--- src/rtl/instr_fetch_unit.sv ---
// ---------------------------------------------------------------------------
// instr_fetch_unit
//
// Purpose: sequential instruction fetcher with a 2-entry prefetch buffer.
//   The PC drives a combinational instruction memory. Each fetched byte is
//   pushed into the buffer together with its address. The control unit
//   consumes the head entry with a valid/ready handshake. A redirect
//   flushes the buffer and restarts fetch at a new address.
//
// Optional feature (macro IFETCH_HALT_EN):
//   When defined, fetching 8'h00 pushes that entry, freezes the PC on its
//   address and enters HALT. HALT is left only by a redirect.
//   When undefined, 8'h00 is an ordinary instruction and halted is tied 0.
//
// Parameters:
//   RESET_PC    - PC value loaded on reset
//   DEPTH       - prefetch buffer entries (only 2 is supported)
//
// Ports:
//   clk          in   clock, all state changes on its rising edge
//   rst_n        in   asynchronous active-low reset
//   imem_addr    out  instruction memory address (the PC)
//   imem_data    in   instruction memory data, valid in the same cycle
//   instr        out  head-of-buffer instruction (0 when buffer empty)
//   instr_pc     out  fetch address of instr (0 when buffer empty)
//   instr_valid  out  buffer non-empty
//   instr_ready  in   consumer accepts the head entry this cycle
//   redirect     in   flush and restart fetch at redirect_pc
//   redirect_pc  in   new fetch address
//   halted       out  fetch stopped in HALT state
//   fifo_count   out  number of occupied buffer entries (0..2)
// ---------------------------------------------------------------------------
module instr_fetch_unit #(
  parameter logic [3:0] RESET_PC = 4'h0,
  parameter int         DEPTH    = 2
) (
  input  logic       clk,
  input  logic       rst_n,
  output logic [3:0] imem_addr,
  input  logic [7:0] imem_data,
  output logic [7:0] instr,
  output logic [3:0] instr_pc,
  output logic       instr_valid,
  input  logic       instr_ready,
  input  logic       redirect,
  input  logic [3:0] redirect_pc,
  output logic       halted,
  output logic [1:0] fifo_count
);

  localparam logic [1:0] FULL = 2'(DEPTH);

  typedef enum logic {
    RUN  = 1'b0,
    HALT = 1'b1
  } state_e;

  state_e      state_q, state_d;
  logic [3:0]  pc_q, pc_d;
  logic [1:0]  count_q, count_d;
  logic        rd_ptr_q, wr_ptr_q;
  logic [11:0] buf_q [2];            // each entry is {fetch pc, instruction}

  logic        pop;
  logic        push;
  logic        halt_hit;
  logic [11:0] head;

  // A handshake in the same cycle as a redirect is discarded with the flush.
  assign pop  = instr_valid & instr_ready & ~redirect;
  // A pop frees the head slot at this edge, so a full buffer still accepts.
  assign push = (state_q == RUN) & ~redirect & ((count_q != FULL) | pop);

`ifdef IFETCH_HALT_EN
  assign halt_hit = push & (imem_data == 8'h00);
  assign halted   = (state_q == HALT);
`else
  assign halt_hit = 1'b0;
  assign halted   = 1'b0;
`endif

  always_comb begin
    state_d = state_q;
    pc_d    = pc_q;
    count_d = count_q;
    if (redirect) begin
      state_d = RUN;
      pc_d    = redirect_pc;
      count_d = 2'd0;
    end else begin
      if (halt_hit) begin
        state_d = HALT;              // PC stays on the halt instruction
      end else if (push) begin
        pc_d = pc_q + 4'd1;          // wraps 4'hF -> 4'h0
      end
      count_d = count_q + 2'(push) - 2'(pop);
    end
  end

  always_ff @(posedge clk or negedge rst_n) begin
    if (!rst_n) begin
      state_q  <= RUN;
      pc_q     <= RESET_PC;
      count_q  <= 2'd0;
      rd_ptr_q <= 1'b0;
      wr_ptr_q <= 1'b0;
    end else begin
      state_q <= state_d;
      pc_q    <= pc_d;
      count_q <= count_d;
      if (redirect) begin
        rd_ptr_q <= 1'b0;
        wr_ptr_q <= 1'b0;
      end else begin
        rd_ptr_q <= rd_ptr_q ^ pop;
        wr_ptr_q <= wr_ptr_q ^ push;
      end
    end
  end

  always_ff @(posedge clk or negedge rst_n) begin
    if (!rst_n) begin
      buf_q[0] <= 12'h000;
      buf_q[1] <= 12'h000;
    end else if (push) begin
      buf_q[wr_ptr_q] <= {pc_q, imem_data};
    end
  end

  assign head        = buf_q[rd_ptr_q];
  assign instr_valid = (count_q != 2'd0);
  assign instr       = instr_valid ? head[7:0]  : 8'h00;
  assign instr_pc    = instr_valid ? head[11:8] : 4'h0;
  assign imem_addr   = pc_q;
  assign fifo_count  = count_q;

endmodule

--- config.mk ---
export PLATFORM = asap7
export DESIGN_NAME = instr_fetch_unit
export DESIGN_NICKNAME = d
export VERILOG_FILES = /design/src/rtl/instr_fetch_unit.sv
export SDC_FILE = /design/constraint.sdc
export NUM_CORES = 1
export LEC_CHECK = 0
export ABC_AREA = 1
export BUFFER_PORTS_ARGS = -buffer_cell BUFx2_ASAP7_75t_R
export CAP_MARGIN = 20
export CORE_MARGIN = 1.2
export CORE_UTILIZATION = 25
export CORNER = WC
export DETAILED_ROUTE_END_ITERATION = 10
export REMOVE_ABC_BUFFERS = 1
export SYNTH_ARGS = -nofsm -noshare
export SYNTH_HDL_FRONTEND = slang
export SYNTH_SLANG_ARGS = --single-unit
--- constraint.sdc ---
# times in ps, capacitances in fF
create_clock -name clk -period 440 [get_ports clk]
set_input_delay 22 -clock clk [delete_from_list [all_inputs] [get_ports clk]]
set_output_delay 22 -clock clk [all_outputs]
set_load 1 [all_outputs]
==> results.md <==
* Worst path cell trace: NAND2x1 -> BUFx2 -> OA21x2 -> OA21x2 -> BUFx2
* Drt pass-1 iters at 2
* Cells after Synth at 202
* HP Class: primary input to async pin
* #FFs+latches synth at 32
* Core Footprint at 107 sq um
* Max-slew violations at 0
* CTS sink cnt at 32
* I/O pins at 36
* Area share of the largest cell type after synthesis at 43.6%
* Post-DP HPWL at 380 microns
* Worst VDD drop at 0.00132 V
* Clk root buf: BUFx2
* Yosys warns at 1
* Rows at 38
* Status: finished, violations left
* Proportion of layout cells with a drive suffix above 1 at 37.8%
* Internal cell power at 0.121 mW
* Psw at 0.0703 mW
* Detail Route M4 WL at 40 microns
* Cell Area, Synth at 27.8 sq um
* Crit Path Class: flop to output port
* Clk slew on worst S/H paths at 51 ps
* Vias/cell at 5.33
* Wire length on M2 at 213 microns
* Peak per-stage delay on the critical path at 109 ps
* FILL cells at 551
* RD Place Congestion at 0.510
* Worst-Skew Late Latency at 79 ps
* Port bufs at 34
* Util after Layout at 32.7%
* Logic gate share of total power at 37.7%
* Max Cap Viol at 0
* Post-layout minimum cycle time at 408 ps
* Footprint of the multi-input gates at 12.2 sq um
* Nets at 303
* Power Total at 0.192 mW
* Final ANT Viol Nets at 0
* H-tree depth at 2
* Crit path buf inv count at 2
* Startpoint class of the critical path: flop
* Area leader, netlist: DFFASRHQNx1
* TritonCTS Buffers at 5
* Largest net degree at the start of global routing at 33
* Routed wl M3 at 278 microns
* Die W at 13.0 microns
* Sw Ratio at 36.6%
* Pwr Density at 5460 mW/mm^2
* GRT Total Usage at 4.25%
* Setup_tns at 0 ps
* Part of the power in registers at 40.0%
* Via count at 1,941
* WL per Instance at 1.50 microns
* Avg Inst Size Synth at 0.138 sq um
* Slew Limit Headroom at 30.6%
* Unrepaired setup endpoints after global routing: false
* Ys flop type: DFFASRHQNx1
* Number of global-route vias before repair at 1,925
* Fraction of registers with async set/reset at 100%
* N_diodes at 0
* Total grt overflow at 0
* Seq. cell area at 12.1 sq um
* Ranking of synthesized cells by area: DFFASRHQNx1, OAI21x1, OA21x2
* Top cells by count, synth: OAI21x1, INVx1, DFFASRHQNx1, OA21x2, NAND2x1
* Post-Route WL at 546 microns
* Family with the most delay on the worst path: flip-flops
* DRT iter0 DRCs at 54
* Final Skew at 9.07 ps
* Crit path arrival time at 386 ps
* Worst setup EP type: output port
* Final count of negative-setup-slack endpoints at 0
* Clk pwr share at 22.3%
* Die height at 13.0 microns
* CP required at 418 ps
* Resized Gates After CTS at 0
* Final Hold Viols at 2
* Achievable Freq at 2450 MHz
* Failing checks: hold timing
* Post-synthesis cell type count at 25
* Residual DRC at 0
* CP max stage cell: DFFASRHQNx1
* Initial Util at 25.9%
* Leakage at 304 nW
* First-pass GRT wire length at 902 microns
* Die Area at 168 sq um
* Post-synthesis sequential area ratio at 43.6%
* Area Overhead vs Synth at 26.2%
* Tcrit/Tclk final at 92.6%
* WHS at -0.967 ps
* CP max FO at 14
* Top-count cell post-synth: OAI21x1
* Worst-Margin Slew at 222 ps
* CTS tree: done
* CTS max path bufs at 2
[sequential cells by signal, summed over array words and instances, names as in the netlist]
name,flops
imem_addr,4
fifo_count,2
rd_ptr_q,1
buf_q,24
wr_ptr_q,1
[through the flow]
step | instance area, sq um | cells | hold slack (ps) | setup slack (ps)
after global routing | 35.2 | 364 | 2.03 | 13.0
after CTS | 35.2 | 364 | 1.93 | 28.7
final | 35.2 | 364 | -0.967 | 32.3
after global placement | 32.7 | 332 | 63.0 | 62.1
after detailed placement | 32.7 | 332 | 63.3 | 59.2
after floorplan | 27.7 | 218 | -6.25 | 10.5
[area by class of cell]
type | count | share of cell area [%]
multi-input cells | 111 | 34.6
flip-flops and latches | 32 | 34.5
repair buffers | 62 | 12.9
clock inverters | 1 | 0.207
clock buffers | 7 | 1.82
tie cells | 33 | 4.11
inverters | 42 | 5.52
well taps | 76 | 6.30
[cells in the final DEF (no fill, tap or decap), types with 2 or more instances in the layout]
cell,synthesis,routed
AND2x2,3,3
AOI21x1,6,6
BUFx2,7,67
DFFASRHQNx1,32,32
INVx1,38,38
INVx2,3,3
NAND2x1,13,13
NAND2x2,2,2
NOR2x1,2,2
OA21x2,26,26
OAI21x1,51,51
TIEHIx1,1,32
[what timing repair did]
action                     in CTS  in global routing
hold buffers                   22                  0
setup endpoints to repair      12                  0
setup buffers                   2                  0
hold endpoints to repair       53                  0
[routing by layer]
layer  part of all wire (%)  global-route usage [%]  up-vias
M2                       39                    9.07     1065
M3                       51                    8.87       83
M4                      7.3                    1.57       21
M6                        0                       0        0
M7                        0                       0        -
M5                      2.6                    1.15        0
M1                        -                       -      772
[power by group through the flow]
stage / clock network (mW) / logic, mW / registers [mW]
global placement: 0 / 0.0694 / 0.0791
finish: 0.0428 / 0.0724 / 0.0768
CTS: 0.0433 / 0.0737 / 0.0769
detailed placement: 0 / 0.0702 / 0.0791
global route: 0.0455 / 0.0780 / 0.0775
floorplan: 0 / 0.0522 / 0.0802
[kinds of logic after synthesis]
group           synth area share [%]
compound gates                  34.1
buf+inv                         12.4
flops                           43.6
simple gates                    8.43
xor+xnor                        1.15
other cells                    0.314
[worst paths after layout]
| path | from | to | slack (ps) | cells past startpoint |
|---|---|---|---|---|
| setup / recovery | fifo_count[1]$_DFF_PN0_ | instr[6] | 32 | 5 |
| hold / removal | rst_n | buf_q[0]$_DFFE_PN0P_ | -1 | 2 |
| setup reg to reg | fifo_count[1]$_DFF_PN0_ | buf_q[11]$_DFFE_PN0P_ | 48 | 7 |
| hold reg to reg | imem_addr[2]$_DFFE_PN0P_ | buf_q[10]$_DFFE_PN0P_ | 90 | 1 |
| max in group asynchronous | rst_n | wr_ptr_q$_DFF_PN0_ | 384 | 2 |
| min in group clk | instr_ready | fifo_count[0]$_DFF_PN0_ | 4 | 2 |
No activity file was read; power rests on OpenSTA's default activity.
